## src/rtl/mem_ctrl_if.sv

```systemverilog
// CPU-side bus of the RAM controller: fetch channel plus data channel.
// Pure wiring, no latency of its own.
// Fetch has no backpressure; data requests are flow-controlled by d_req_ready.
interface mem_ctrl_if #(
  parameter int ADDR_W = 8,
  parameter int DATA_W = 8
);
  // fetch channel
  logic                  f_req_valid;
  logic [ADDR_W-1:0]     f_req_addr;
  logic                  f_rsp_valid;
  logic [DATA_W-1:0]     f_rsp_data;
  // data channel
  logic                  d_req_valid;
  logic                  d_req_ready;
  logic                  d_req_we;
  logic                  d_req_word;
  logic [ADDR_W-1:0]     d_req_addr;
  logic [2*DATA_W-1:0]   d_req_wdata;
  logic                  d_rsp_valid;
  logic [2*DATA_W-1:0]   d_rsp_rdata;

  // CPU side
  modport master (
    output f_req_valid, f_req_addr, d_req_valid, d_req_we, d_req_word,
           d_req_addr, d_req_wdata,
    input  f_rsp_valid, f_rsp_data, d_req_ready, d_rsp_valid, d_rsp_rdata
  );

  // controller side
  modport slave (
    input  f_req_valid, f_req_addr, d_req_valid, d_req_we, d_req_word,
           d_req_addr, d_req_wdata,
    output f_rsp_valid, f_rsp_data, d_req_ready, d_rsp_valid, d_rsp_rdata
  );
endinterface

```

## src/rtl/mem_ctrl.sv

```systemverilog
// Controller for a 2-read/1-write byte RAM: fetch on port 1, byte/word loads and stores on port 2.
// Fetch and byte ops respond 1 cycle after accept, word ops 2 cycles (split into lo/hi byte, little-endian).
// Fetch is never stalled; d_req_ready drops for the second half of a word op; responses cannot be stalled.
module mem_ctrl #(
  parameter int ADDR_W = 8,
  parameter int DATA_W = 8
) (
  input  logic              clk,
  input  logic              reset,
  mem_ctrl_if.slave         bus,
  output logic [ADDR_W-1:0] ram_addr_1,
  input  logic [DATA_W-1:0] ram_rdata_1,
  output logic [ADDR_W-1:0] ram_addr_2,
  output logic [DATA_W-1:0] ram_wdata,
  output logic              ram_we,
  input  logic [DATA_W-1:0] ram_rdata_2
);

  typedef enum logic [1:0] {
    IDLE  = 2'd0,
    RD_HI = 2'd1,
    WR_HI = 2'd2
  } state_t;

  localparam logic [ADDR_W-1:0] ADDR_ONE = ADDR_W'(1);

  state_t              state;
  state_t              state_nxt;
  logic [ADDR_W-1:0]   addr_hi;      // address of the high byte of a word op
  logic [DATA_W-1:0]   hi_byte;      // high byte of a pending word store
  logic [DATA_W-1:0]   lo_byte;      // low byte captured during a word load
  logic                rsp_is_word;
  logic                rsp_is_wr;
  logic                f_vld_q;
  logic                d_vld_q;
  logic                d_vld_nxt;
  logic                req_rdy;
  logic                accept;
  logic [2*DATA_W-1:0] rsp_rdata;

  // Fetch path: address straight through, RAM's registered read supplies the 1-cycle latency.
  assign ram_addr_1      = bus.f_req_addr;
  assign bus.f_rsp_data  = ram_rdata_1;
  assign bus.f_rsp_valid = f_vld_q;

  assign bus.d_req_ready = req_rdy;
  assign bus.d_rsp_valid = d_vld_q;
  assign bus.d_rsp_rdata = rsp_rdata;
  assign accept          = bus.d_req_valid & req_rdy;

  // State register for the word-splitting FSM.
  always_ff @(posedge clk or negedge reset) begin
    if (!reset) begin
      state <= IDLE;
    end else begin
      state <= state_nxt;
    end
  end

  // Next state and RAM port 2 drive; reset forces ready and write-enable low immediately.
  always_comb begin
    state_nxt  = state;
    req_rdy    = 1'b0;
    ram_addr_2 = addr_hi;
    ram_wdata  = hi_byte;
    ram_we     = 1'b0;
    d_vld_nxt  = 1'b0;
    case (state)
      IDLE: begin
        req_rdy    = 1'b1;
        ram_addr_2 = bus.d_req_addr;
        ram_wdata  = bus.d_req_wdata[DATA_W-1:0];
        ram_we     = bus.d_req_valid & bus.d_req_we;
        if (bus.d_req_valid) begin
          if (!bus.d_req_word) begin
            d_vld_nxt = 1'b1;
          end else if (bus.d_req_we) begin
            state_nxt = WR_HI;
          end else begin
            state_nxt = RD_HI;
          end
        end
      end
      RD_HI: begin
        state_nxt = IDLE;
        d_vld_nxt = 1'b1;
      end
      WR_HI: begin
        ram_we    = 1'b1;
        state_nxt = IDLE;
        d_vld_nxt = 1'b1;
      end
      default: begin
        state_nxt = IDLE;
      end
    endcase
    if (!reset) begin
      req_rdy = 1'b0;
      ram_we  = 1'b0;
    end
  end

  // Response valids: fetch echoes the request one cycle later, data follows the FSM.
  always_ff @(posedge clk or negedge reset) begin
    if (!reset) begin
      f_vld_q <= 1'b0;
      d_vld_q <= 1'b0;
    end else begin
      f_vld_q <= bus.f_req_valid;
      d_vld_q <= d_vld_nxt;
    end
  end

  // Request context: high-byte address and data latched on accept, low byte captured in RD_HI.
  always_ff @(posedge clk or negedge reset) begin
    if (!reset) begin
      addr_hi     <= '0;
      hi_byte     <= '0;
      lo_byte     <= '0;
      rsp_is_word <= 1'b0;
      rsp_is_wr   <= 1'b0;
    end else begin
      if (accept) begin
        addr_hi     <= bus.d_req_addr + ADDR_ONE;
        hi_byte     <= bus.d_req_wdata[2*DATA_W-1:DATA_W];
        rsp_is_word <= bus.d_req_word;
        rsp_is_wr   <= bus.d_req_we;
      end
      if (state == RD_HI) begin
        lo_byte <= ram_rdata_2;
      end
    end
  end

  // Load data assembly: the RAM output in the response cycle is the last byte read.
  always_comb begin
    rsp_rdata = '0;
    if (d_vld_q && !rsp_is_wr) begin
      if (rsp_is_word) begin
        rsp_rdata = {ram_rdata_2, lo_byte};
      end else begin
        rsp_rdata = {{DATA_W{1'b0}}, ram_rdata_2};
      end
    end
  end

endmodule

```

## src/flat_wrapper.sv

```systemverilog
// flat-port wrapper written by rule: the top's interface ports become plain ports
module mem_ctrl_flat 
#(
  parameter int ADDR_W = 8,
  parameter int DATA_W = 8
)
  (clk, reset, ram_addr_1, ram_rdata_1, ram_addr_2, ram_wdata, ram_we, ram_rdata_2, bus_f_req_valid, bus_f_req_addr, bus_d_req_valid, bus_d_req_we, bus_d_req_word, bus_d_req_addr, bus_d_req_wdata, bus_f_rsp_valid, bus_f_rsp_data, bus_d_req_ready, bus_d_rsp_valid, bus_d_rsp_rdata);
  mem_ctrl_if #(.ADDR_W(ADDR_W), .DATA_W(DATA_W)) bus_i ();
  input  logic clk;
  input  logic reset;
  output logic [ADDR_W-1:0] ram_addr_1;
  input  logic [DATA_W-1:0] ram_rdata_1;
  output logic [ADDR_W-1:0] ram_addr_2;
  output logic [DATA_W-1:0] ram_wdata;
  output logic ram_we;
  input  logic [DATA_W-1:0] ram_rdata_2;
  input wire logic [$bits(bus_i.f_req_valid)-1:0] bus_f_req_valid;
  input wire logic [$bits(bus_i.f_req_addr)-1:0] bus_f_req_addr;
  input wire logic [$bits(bus_i.d_req_valid)-1:0] bus_d_req_valid;
  input wire logic [$bits(bus_i.d_req_we)-1:0] bus_d_req_we;
  input wire logic [$bits(bus_i.d_req_word)-1:0] bus_d_req_word;
  input wire logic [$bits(bus_i.d_req_addr)-1:0] bus_d_req_addr;
  input wire logic [$bits(bus_i.d_req_wdata)-1:0] bus_d_req_wdata;
  output wire logic [$bits(bus_i.f_rsp_valid)-1:0] bus_f_rsp_valid;
  output wire logic [$bits(bus_i.f_rsp_data)-1:0] bus_f_rsp_data;
  output wire logic [$bits(bus_i.d_req_ready)-1:0] bus_d_req_ready;
  output wire logic [$bits(bus_i.d_rsp_valid)-1:0] bus_d_rsp_valid;
  output wire logic [$bits(bus_i.d_rsp_rdata)-1:0] bus_d_rsp_rdata;
  assign bus_i.f_req_valid = bus_f_req_valid;
  assign bus_i.f_req_addr = bus_f_req_addr;
  assign bus_i.d_req_valid = bus_d_req_valid;
  assign bus_i.d_req_we = bus_d_req_we;
  assign bus_i.d_req_word = bus_d_req_word;
  assign bus_i.d_req_addr = bus_d_req_addr;
  assign bus_i.d_req_wdata = bus_d_req_wdata;
  assign bus_f_rsp_valid = bus_i.f_rsp_valid;
  assign bus_f_rsp_data = bus_i.f_rsp_data;
  assign bus_d_req_ready = bus_i.d_req_ready;
  assign bus_d_rsp_valid = bus_i.d_rsp_valid;
  assign bus_d_rsp_rdata = bus_i.d_rsp_rdata;
  mem_ctrl #(.ADDR_W(ADDR_W), .DATA_W(DATA_W)) u_core (.clk(clk), .reset(reset), .bus(bus_i), .ram_addr_1(ram_addr_1), .ram_rdata_1(ram_rdata_1), .ram_addr_2(ram_addr_2), .ram_wdata(ram_wdata), .ram_we(ram_we), .ram_rdata_2(ram_rdata_2));
endmodule
```

## config.mk

```make
export PLATFORM = asap7
export DESIGN_NAME = mem_ctrl_flat
export DESIGN_NICKNAME = d
export VERILOG_FILES = /design/src/rtl/mem_ctrl_if.sv /design/src/rtl/mem_ctrl.sv /design/src/flat_wrapper.sv
export SDC_FILE = /design/constraint.sdc
export NUM_CORES = 1
export LEC_CHECK = 0
export BUFFER_PORTS_ARGS = -buffer_cell BUFx4_ASAP7_75t_R
export CAP_MARGIN = 20
export CORE_MARGIN = 1.2
export CORE_UTILIZATION = 49
export CORNER = WC
export DETAILED_ROUTE_END_ITERATION = 6
export GPL_ROUTABILITY_DRIVEN = 1
export PLACE_DENSITY = 0.83
export SLEW_MARGIN = 20
export SYNTH_ARGS = -nofsm -noshare
export SYNTH_HDL_FRONTEND = slang
export SYNTH_SLANG_ARGS = --single-unit
```

## constraint.sdc

```tcl
# times in ps, capacitances in fF
create_clock -name clk -period 350 [get_ports clk]
set_input_delay 52.5 -clock clk [delete_from_list [all_inputs] [get_ports clk]]
set_output_delay 52.5 -clock clk [all_outputs]
set_load 1 [all_outputs]
```

### Word level (Yosys, flattened, before mapping)

Index checks and enable logic that the tools add are counted.
Widths: inputs -> output; s select.

* bits in registers: 30
* bits of input ports: 54
* output and inout port bits: 52
* word-level logic and storage cells: 35

* add/subtract/negate cells: 1
* eq/ne operators: 4
* multiplexer cells: 15
* bitwise operators: 2
* reduce and logical (&&, ||, !) cells: 5

Operators with widths (count)
* $mux 16: 2
* $mux 8: 2
* $add 8x1->8 const B: 1
* $mux 2: 4
* $mux 1: 5
* $ne 2x2->1 const B: 2
* $pmux 1 s2: 2
* $and 1x1->1: 2
* $eq 2x1->1 const B: 1
* $eq 2x2->1 const B: 1
* $logic_not 2->1: 1
* $reduce_and 2->1: 1
* $reduce_or 2->1: 1
* $logic_and 1x1->1: 1
* $logic_not 1->1: 1

### Logic depth before layout (Yosys ltp)

Gate-level depths: netlist of the first run.

* depth in word-level cells: 4
* gate-level depth with buffers: 6
* mapped depth without buffers: 3

### Worst setup path after synthesis of the first run

No wires, ideal clock.

* path kind: register to output
* start point: register u_core.rsp_is_word
* end point: output port bus_d_rsp_rdata[10]
* data arrival time: 279.4 ps
* data required time: 297.5 ps
* setup slack: 18.1 ps
* cell stages (with the launch flop): 5
* path buffers: 1
* path through: DFFASRHQNx1 -> INVx2 -> BUFx3 -> AND3x1 -> AND2x2

* longest elaborated chain between the ends: 2

RTL lines
* from (decl): line mem_ctrl.sv:32 `logic rsp_is_word;`
* from (signal assigned): line mem_ctrl.sv:126 `rsp_is_word <= bus.d_req_word;`
* $mux 16: line mem_ctrl.sv:139 `if (rsp_is_word) begin`
* $mux 16: line mem_ctrl.sv:138 `if (d_vld_q && !rsp_is_wr) begin`
* to (decl): line flat_wrapper.sv:28 `output wire logic [$bits(bus_i.d_rsp_rdata)-1:0] bus_d_rsp_rdata;`

No other way between the ends.

### Worst setup path after layout of the first run

* start point: register u_core.state[0]
* end point: output port ram_addr_2[3]

* longest elaborated chain between the ends: 2

RTL lines
* from (decl): line mem_ctrl.sv:27 `state_t state;`
* from (signal assigned): line mem_ctrl.sv:56 `state <= state_nxt;`
* $logic_not 2->1: line mem_ctrl.sv:68 `case (state)`
* $mux 8: line mem_ctrl.sv:68
* to (decl): line flat_wrapper.sv:13 `output logic [ADDR_W-1:0] ram_addr_2;`

No other way between the ends.

==> impl_results.md, run 1 <==
- Vias: 2422
- Crit Path Max Fanout: 5
- Pwr Total: 0.0002556 W
- Vias in the first global route: 2409
- Critical path endpoint category: output pin
- CTS tree: done
- Post-route setup slack: -70.42 ps
- Cell variety after synth: 26
- Routed WL: 756 microns
- Clk sinks: 30
- Vert. Die Dim: 10.11 microns
- Initial core utilization: 50.28%
- Post-Syn Area: 29.15 sq um
- Grt ovf: 0
- First-pass detailed-route iteration total: 4
- Mapped Avg Cell Area: 0.1307 sq um
- RSZ-0062 raised after global routing: yes
- IO Count: 106
- Ant. Diodes: 0
- Fillers: 275
- Dpl ws: -1.875 ps
- CTS clock-pin slew for the worst setup and hold paths: 47 ps
- Seq/Total Area, Yosys: 39.02%
- Peak Freq: 2379 MHz
- Port bufs: 73
- Clock Latency Late Sink: 78 ps
- Tcrit/Tclk final: 120.1%
- CTS Buffer Depth: 2
- Initial detailed-routing violation count: 52
- Site Rows: 28
- DRC Markers: 0
- Non-Filler Instances: 390
- Storage cell area: 11.37 sq um
- #FFs+latches synth: 30
- Gate Count Post-Synth: 223
- Final Hold Viols: 0
- Synthesis Warnings: 1
- Critical-path cell list: BUFx3, BUFx6f, AND3x1, AO21x1, BUFx4f
- Hold crit path type: primary input to asynchronous set/reset pin
- Worst Path Required: 298 ps
- Layout area overhead: 47.08%
- Setup TNS: -1764 ps
- Outcome: complete, but fails checks
- CP Launch Type: flip-flop
- Final setup violation count: 44
- Slew Limit Headroom: 72.20%
- Gpl congestion: 0.5484
- Peak VDD IR: 1.462 mV
- Placed Instances: 356
- Clock period minus worst slack: 420.4 ps
- H-tree depth: 2
- CORE AREA: 57.97 sq um
- DRT antenna net count: 0
- Crit path largest cell delay: 124 ps
- Critical path class: flip-flop to output pin
- CTS Buf Count: 5
- Fin. max-slew vios: 0
- Share of layout cells above drive strength 1: 51.20%
- CP Data Arrival Time: 368 ps
- Number of max-cap violations: 0
- Highest-delay cell along the critical path: DFFASRHQNx1
- Die ar.: 102.3 sq um
- Dpl hpwl: 477.1 microns
- Violated checks: setup timing
- Die width: 10.11 microns
- Nets@finish: 387
- Area of the multi-input gates: 14.93 sq um
- Fin Clk Skew: 8.252 ps
- Final core occ: 73.94%
- Clock Root Buffer: BUFx2
- Delay-heaviest family, CP: flip-flops
- Worst-margin pin slew: 88.94 ps
- Crit path buffers/inverters: 3
- Drt wl/cell: 1.938 microns
- All-Layer GR Usage: 9.199%
- Largest net degree at the start of global routing: 35
- LEAKAGE: 563.6 nW
- First-pass GRT wire length: 1.183 mm
- Pwr Density: 5963 mW/mm^2
- Via density: 6.210
## path summary, 6_finish.rpt
path	cells past startpoint	endpoint	slack [ps]	startpoint
max	5	ram_addr_2[3]	-70	u_core.state[0]
min	2	u_core.hi_byte[4]	5	reset
max reg2reg	5	u_core.hi_byte[1]	-11	u_core.state[0]
min reg2reg	1	u_core.addr_hi[0]	87	u_core.addr_hi[0]
max in group asynchronous	2	u_core.addr_hi[7]	307	reset
min in group clk	2	u_core.state[1]	5	bus_d_req_we
## where the power goes
group,internal [W],switching (W)
clock,0.0000303,0.0000280
combinational,0.0000616,0.0000418
sequential,0.0000836,0.00000977
## cell usage in the layout, fill, tap and decap left out, types with 2 or more instances in the layout
cell type and count:
BUFx4 40, AO21x1 31, DFFASRHQNx1 30, TIEHIx1 30
BUFx6f 29, INVx1 19, NOR2x1 18, BUFx2 18
BUFx4f 17, AND3x1 14, AND2x4 10, OA21x2 9
NAND2x1 8, OA211x2 8, BUFx3 7, AND2x2 6
AND4x1 6, NAND2x2 4, OR2x2 4, AOI21x1 4
XOR2x2 3, OR2x4 3, AND2x6 2, INVx2 2
NAND3x2 2, AOI221x1 2
## area by class of cell
cell class / instances / area share (%)
clock buffer: 8 / 1.905
timing repair buffer: 105 / 27.48
sequential: 30 / 26.53
multi-input combinational: 139 / 34.83
tie: 30 / 3.061
inverter: 22 / 2.381
tap: 56 / 3.810
## layer usage
metal	vias to the layer above	wire length (microns)	global-route usage, %
M1	903	-	-
M2	1265	240	17.94
M3	189	373	18.92
M4	55	100	4.234
M5	10	40	3.562
M6	0	0	0.3213
M7	-	0	0
## synthesized netlist by cell type, drive strengths merged
cell type  instances  area share, %
AND2              15            4.7
AND3              15            4.5
AND4               7            2.5
AND5               1           0.40
AO21              32            9.7
AOI21              4            1.6
AOI221             2            1.4
BUF               35             12
DFFASRHQN         30             39
INV               22            3.4
NAND2             12            3.6
NAND3              1            1.0
NOR2              18            5.4
OA21               9            3.2
OA211              8            3.2
OR2                7            2.4
TIEHI              1           0.15
XNOR2              1           0.55
XOR2               3            1.7
## repair_timing
| item | 4_1_cts | 5_1_grt |
|---|---|---|
| setup buffers | 15 | 5 |
| setup endpoints to repair | 40 | 54 |
| hold buffers | 1 | 0 |
| pin swaps | 35 | 12 |
| cloned | 5 | 1 |
| resized for setup | 77 | 9 |
| endpoints found under the hold margin | 1 | 0 |
## worst reg2reg max path, stage delays in order (launching register included)
cell and delay [ps]:
DFFASRHQNx1 117, BUFx2 45, AND4x2 71, BUFx6f 41, OR2x2 31, OA21x2 31
## metrics by stage
step,hold WS [ps],cell area [sq um]
CTS,6.311,42.08
global route,-1.326,42.87
detailed placement,71.09,37.02
global placement,71.04,37.02
floorplan,24.25,30.41
finish,4.610,42.87
## state kept, by name, summed over array words and instances, names as in the netlist
signal	flops
u_core.addr_hi	8
u_core.hi_byte	8
u_core.lo_byte	8
u_core.state	2
u_core.bus.d_rsp_valid	1
u_core.bus.f_rsp_valid	1
u_core.rsp_is_word	1
u_core.rsp_is_wr	1
## cell families (layout without fill, tap and decap cells)
family | count (synthesis) | count (layout) | synth area share (%)
AND/OR/NAND/NOR | 76 | 80 | 24.46
buffers and inverters | 57 | 135 | 15.16
AO/OA/AOI/OAI | 55 | 55 | 19.01
flip-flops | 30 | 30 | 39.02
XOR/XNOR | 4 | 4 | 2.201
other | 1 | 30 | 0.1501
Power figures use the tool's default switching activity.
==> inputs of run 2 (changes only) <==
==> constraint.sdc (replaced) <==
# times in ps, capacitances in fF
create_clock -name clk -period 350 [get_ports clk]
set_input_delay 70 -clock clk [delete_from_list [all_inputs] [get_ports clk]]
set_output_delay 70 -clock clk [all_outputs]
set_load 1 [all_outputs]
==> impl_results.md, run 2 (same netlist as run 1, synthesis figures left out) <==
- Clock period minus worst slack: 428.8 ps
- CORE AREA: 57.97 sq um
- Fillers: 287
- Tcrit/Tclk final: 122.5%
- Drt wl/cell: 1.810 microns
- CTS Buffer Depth: 2
- Largest net degree at the start of global routing: 34
- Non-Filler Instances: 389
- Highest-delay cell along the critical path: DFFASRHQNx1
- Delay-heaviest family, CP: flip-flops
- Fin. max-slew vios: 0
- Fin area: 42.53 sq um
- Final setup violation count: 45
- CTS tree: done
- Initial detailed-routing violation count: 70
- Site Rows: 28
- Setup TNS: -2311 ps
- Worst hold slack: 24.08 ps
- Nets@finish: 387
- First-pass GRT wire length: 1.108 mm
- Via density: 6.272
- Clk sinks: 30
- Top Registers: u_core.addr_hi: 8 flops, u_core.hi_byte: 8 flops, u_core.lo_byte: 8 flops
- Violated checks: setup timing
- Vias: 2440
- Routed WL: 704 microns
- Crit path largest cell delay: 118 ps
- Clock Root Buffer: BUFx2
- Worst-margin pin slew: 91.76 ps
- Placed Area: 37.11 sq um
- Vert. Die Dim: 10.11 microns
- Pwr Density: 5936 mW/mm^2
- Fin Clk Skew: 7.968 ps
- First-pass detailed-route iteration total: 4
- Internal power consumption: 0.0001747 W
- Hold crit path type: primary input to asynchronous set/reset pin
- Post-route setup slack: -78.76 ps
- CP Data Arrival Time: 359 ps
- Die ar.: 102.3 sq um
- DRC Markers: 0
- Clock power frac: 22.6%
- Sequential share of power: 37.0%
- Final Hold Viols: 0
- Slew Limit Headroom: 71.33%
- Die width: 10.11 microns
- Layout area overhead: 45.93%
- Critical-path cell list: BUFx3, NAND2x2, OR2x2, OA21x2, BUFx6f
- Switching part of the total: 30.59%
- H-tree depth: 2
- Placed Instances: 358
- Crit path buffers/inverters: 2
- Switching power total: 0.00007722 W
- RSZ-0062 raised after global routing: yes
- Ant. Diodes: 0
- DRT antenna net count: 0
- Worst Path Required: 280 ps
- CP Launch Type: flip-flop
- Crit Path Max Fanout: 5
- Vias in the first global route: 2282
- Final core occ: 73.37%
- Critical path class: flip-flop to output pin
- Critical path endpoint category: output pin
- Initial core utilization: 50.28%
- Most frequent cells in the layout: 39 x BUFx4, 31 x AO21x1, 30 x DFFASRHQNx1, 30 x TIEHIx1, 26 x BUFx6f
- LEAKAGE: 552.5 nW
- Grt ovf: 0
- Dpl hpwl: 480.2 microns
- CTS clock-pin slew for the worst setup and hold paths: 47 ps
- Number of max-cap violations: 0
- Most common cell after layout, fill and taps aside: BUFx4
- Share of layout cells above drive strength 1: 51.35%
- Outcome: complete, but fails checks
- Port bufs: 73
- Peak Freq: 2332 MHz
- Gpl congestion: 0.5331
- CTS Buf Count: 5
- Clock Latency Late Sink: 76 ps
- All-Layer GR Usage: 8.525%
- Combinational share of power: 40.4%
- IO Count: 106
- Peak VDD IR: 1.824 mV
## run 2: cell types whose count changed in the layout (fill, tap and decap cells not counted), sizes merged
cell  delta
AND4     +1
BUF      -2
## run 2: timing repair
action | CTS | global route
hold endpoints to repair | 1 | 0
gates resized for setup | 86 | 8
gates cloned | 4 | 3
hold buffers | 1 | 0
pin swaps | 32 | 6
setup endpoints to repair | 36 | 58
setup buffers | 13 | 4
## run 2: final cells by class
cell class | count | area, sq um | share of cell area, %
clock buffers | 7 | 0.7727 | 1.817
inverters | 22 | 1.021 | 2.400
multi-input cells | 140 | 14.96 | 35.17
flip-flops and latches | 30 | 11.37 | 26.74
well taps | 56 | 1.633 | 3.840
tie cells | 30 | 1.312 | 3.085
repair buffers | 104 | 11.46 | 26.95
## run 2: metal layers
layer	vias to the layer above	GRT usage (%)	wire (microns)
M7	-	0	0
M2	1278	17.79	237
M3	193	16.64	333
M6	0	0.3213	0
M1	906	-	-
M5	10	2.892	34
M4	53	4.194	97
## run 2: stage by stage
stage | power [W] | worst slack [ps]
2_1_floorplan | 0.0001534 | 0.6347
3_3_place_gp | 0.0001790 | -1.565
3_5_place_dp | 0.0001799 | -8.712
4_1_cts | 0.0002490 | -74.30
5_1_grt | 0.0002610 | -92.68
6_report | 0.0002525 | -78.76
## run 2: final timing paths
path	start	end	slack (ps)	cells after the start
max	u_core.state[0]	ram_wdata[1]	-79	5
min	reset	u_core.rsp_is_wr	24	2
max reg2reg	u_core.state[0]	u_core.addr_hi[6]	-32	7
min reg2reg	u_core.addr_hi[1]	u_core.addr_hi[1]	86	1
max in group asynchronous	reset	u_core.lo_byte[6]	283	2
min in group clk	bus_f_req_valid	u_core.bus.f_rsp_valid	27	2
## run 2: power groups by stage
stage	clock network [W]	logic (W)	registers [W]
5_1_grt	0.0000602	0.000107	0.0000943
4_1_cts	0.0000566	0.0000993	0.0000931
2_1_floorplan	0	0.0000597	0.0000937
3_3_place_gp	0	0.0000843	0.0000946
3_5_place_dp	0	0.0000850	0.0000949
6_report	0.0000569	0.000102	0.0000934
==> inputs of run 3 (changes only) <==
Settings changed: SETUP_SLACK_MARGIN set to 20.0.
==> impl_results.md, run 3 (same netlist as run 1, synthesis figures left out) <==
- Gpl congestion: 0.5161
- Clk sinks: 30
- CORE AREA: 57.97 sq um
- Peak VDD IR: 1.449 mV
- Share of layout cells above drive strength 1: 51.63%
- Ant. Diodes: 0
- Critical-path cell list: BUFx3, BUFx6f, BUFx6f, AND3x1, AO21x1, BUFx4f
- Critical path endpoint category: output pin
- H-tree depth: 2
- Worst-margin pin slew: 87.59 ps
- CTS clock-pin slew for the worst setup and hold paths: 51 ps
- Most common cell after layout, fill and taps aside: BUFx4
- DRT antenna net count: 0
- CP Depth: 6
- Reg2Reg Setup Slack: -25 ps
- Violated checks: setup timing
- Dpl ws: -14.94 ps
- DRC Markers: 0
- Fin. max-slew vios: 0
- Port bufs: 73
- Top Registers: u_core.addr_hi: 8 flops, u_core.hi_byte: 8 flops, u_core.lo_byte: 8 flops
- Nets@finish: 390
- Clock Root Buffer: BUFx2
- Clock period minus worst slack: 448.6 ps
- Layout area overhead: 49.73%
- Final setup violation count: 50
- Initial detailed-routing violation count: 50
- Clock Latency Late Sink: 78 ps
- Via density: 6.349
- CTS tree: done
- Routed M4 length: 110 microns
- Drt wl/cell: 1.911 microns
- Post-route setup slack: -98.58 ps
- Die ar.: 102.3 sq um
- CTS Buf Count: 5
- First-pass GRT wire length: 1.080 mm
- CP Data Arrival Time: 379 ps
- IO Count: 106
- Initial core utilization: 50.28%
- Setup TNS: -2819 ps
- Largest net degree at the start of global routing: 34
- Wire length on M2: 240 microns
- Fin area: 43.64 sq um
- LEAKAGE: 583.3 nW
- R2R depth: 6
- Vias: 2495
- Fin Clk Skew: 7.725 ps
- Delay-heaviest family, CP: buffers and inverters
- Die width: 10.11 microns
- Most frequent cells in the layout: 41 x BUFx4, 33 x BUFx6f, 31 x AO21x1, 30 x DFFASRHQNx1, 30 x TIEHIx1
- Crit path buffers/inverters: 4
- Hold crit path type: primary input to asynchronous set/reset pin
- Outcome: complete, but fails checks
- Worst Path Required: 280 ps
- Site Rows: 28
- Peak Freq: 2229 MHz
- CTS Buffer Depth: 2
- Non-Filler Instances: 393
- Vias in the first global route: 2198
- Worst hold slack: 17.99 ps
- Slew Limit Headroom: 72.63%
- Placed Area: 37.40 sq um
- All-Layer GR Usage: 8.382%
- Dpl hpwl: 506 microns
- CP Launch Type: flip-flop
- RSZ-0062 raised after global routing: yes
- Grt ovf: 0
- Crit path largest cell delay: 106 ps
- Placed Instances: 360
- Vert. Die Dim: 10.11 microns
- Routed WL: 751 microns
- Final Hold Viols: 0
- Number of max-cap violations: 0
- Pwr Density: 6054 mW/mm^2
- First-pass detailed-route iteration total: 3
- M3 Wirelength: 363 microns
- Critical path class: flip-flop to output pin
- Most used cell, CP: BUFx6f
- Tcrit/Tclk final: 128.2%
- Highest-delay cell along the critical path: DFFASRHQNx1
- Crit Path Max Fanout: 5
-- run 3: cell count changes in the layout (fill, tap and decap cells not counted), sizes merged --
cell  delta
INV      +1
AND4     -1
BUF      +6
AND2     -2
-- run 3: final cells by class --
class	instances	area, sq um
clock buffer	7	0.7727
clock inverter	1	0.07290
fill	263	14.33
inverter	22	1.035
multi-input combinational	137	14.64
sequential	30	11.37
tap	56	1.633
tie	30	1.312
timing repair buffer	110	12.80
-- run 3: what timing repair did --
action / 4_1_cts / 5_1_grt
setup endpoints to repair: 59 / 61
pin swaps: 23 / 10
endpoints found under the hold margin: 1 / 0
gates cloned: 1 / 3
setup buffers: 13 / 12
gates resized for setup: 80 / 34
hold buffers: 1 / 0
-- run 3: per-layer routing --
metal	share of wire [%]	track usage [%]	vias to the layer above
M7	0	0	-
M6	0	0.2571	0
M5	4.8	3.437	8
M4	15	4.677	53
M3	48	16.20	197
M2	32	16.68	1330
M1	-	-	907
-- run 3: path summary, 6_finish.rpt --
check | from | to
min in group clk | bus_f_req_valid | u_core.bus.f_rsp_valid
min reg2reg | u_core.addr_hi[0] | u_core.addr_hi[0]
max in group asynchronous | reset | u_core.addr_hi[0]
max | u_core.state[1] | ram_addr_2[4]
max reg2reg | u_core.state[0] | u_core.addr_hi[6]
min | reset | u_core.bus.d_rsp_valid
-- run 3: worst reg2reg max path: stages (launching register included) --
cell	delay [ps]
DFFASRHQNx1	110
BUFx2	40
BUFx3	25
AND4x2	77
BUFx6f	42
AND4x1	48
AOI221x1	23
-- run 3: through the flow --
stage | util (%) | total power (W)
after floorplan | - | 0.0001545
after global placement | 64.51 | 0.0001800
after detailed placement | 64.51 | 0.0001813
after CTS | 71.96 | 0.0002575
after global routing | 75.28 | 0.0002720
final | 75.28 | 0.0002642
-- run 3: report_power, final --
part | internal (W) | total (W) | switching [W]
logic | 0.0000674 | 0.000110 | 0.0000421
registers | 0.0000835 | 0.0000938 | 0.0000102
clock network | 0.0000310 | 0.0000603 | 0.0000293
total | 0.000182 | 0.000264 | 0.0000816
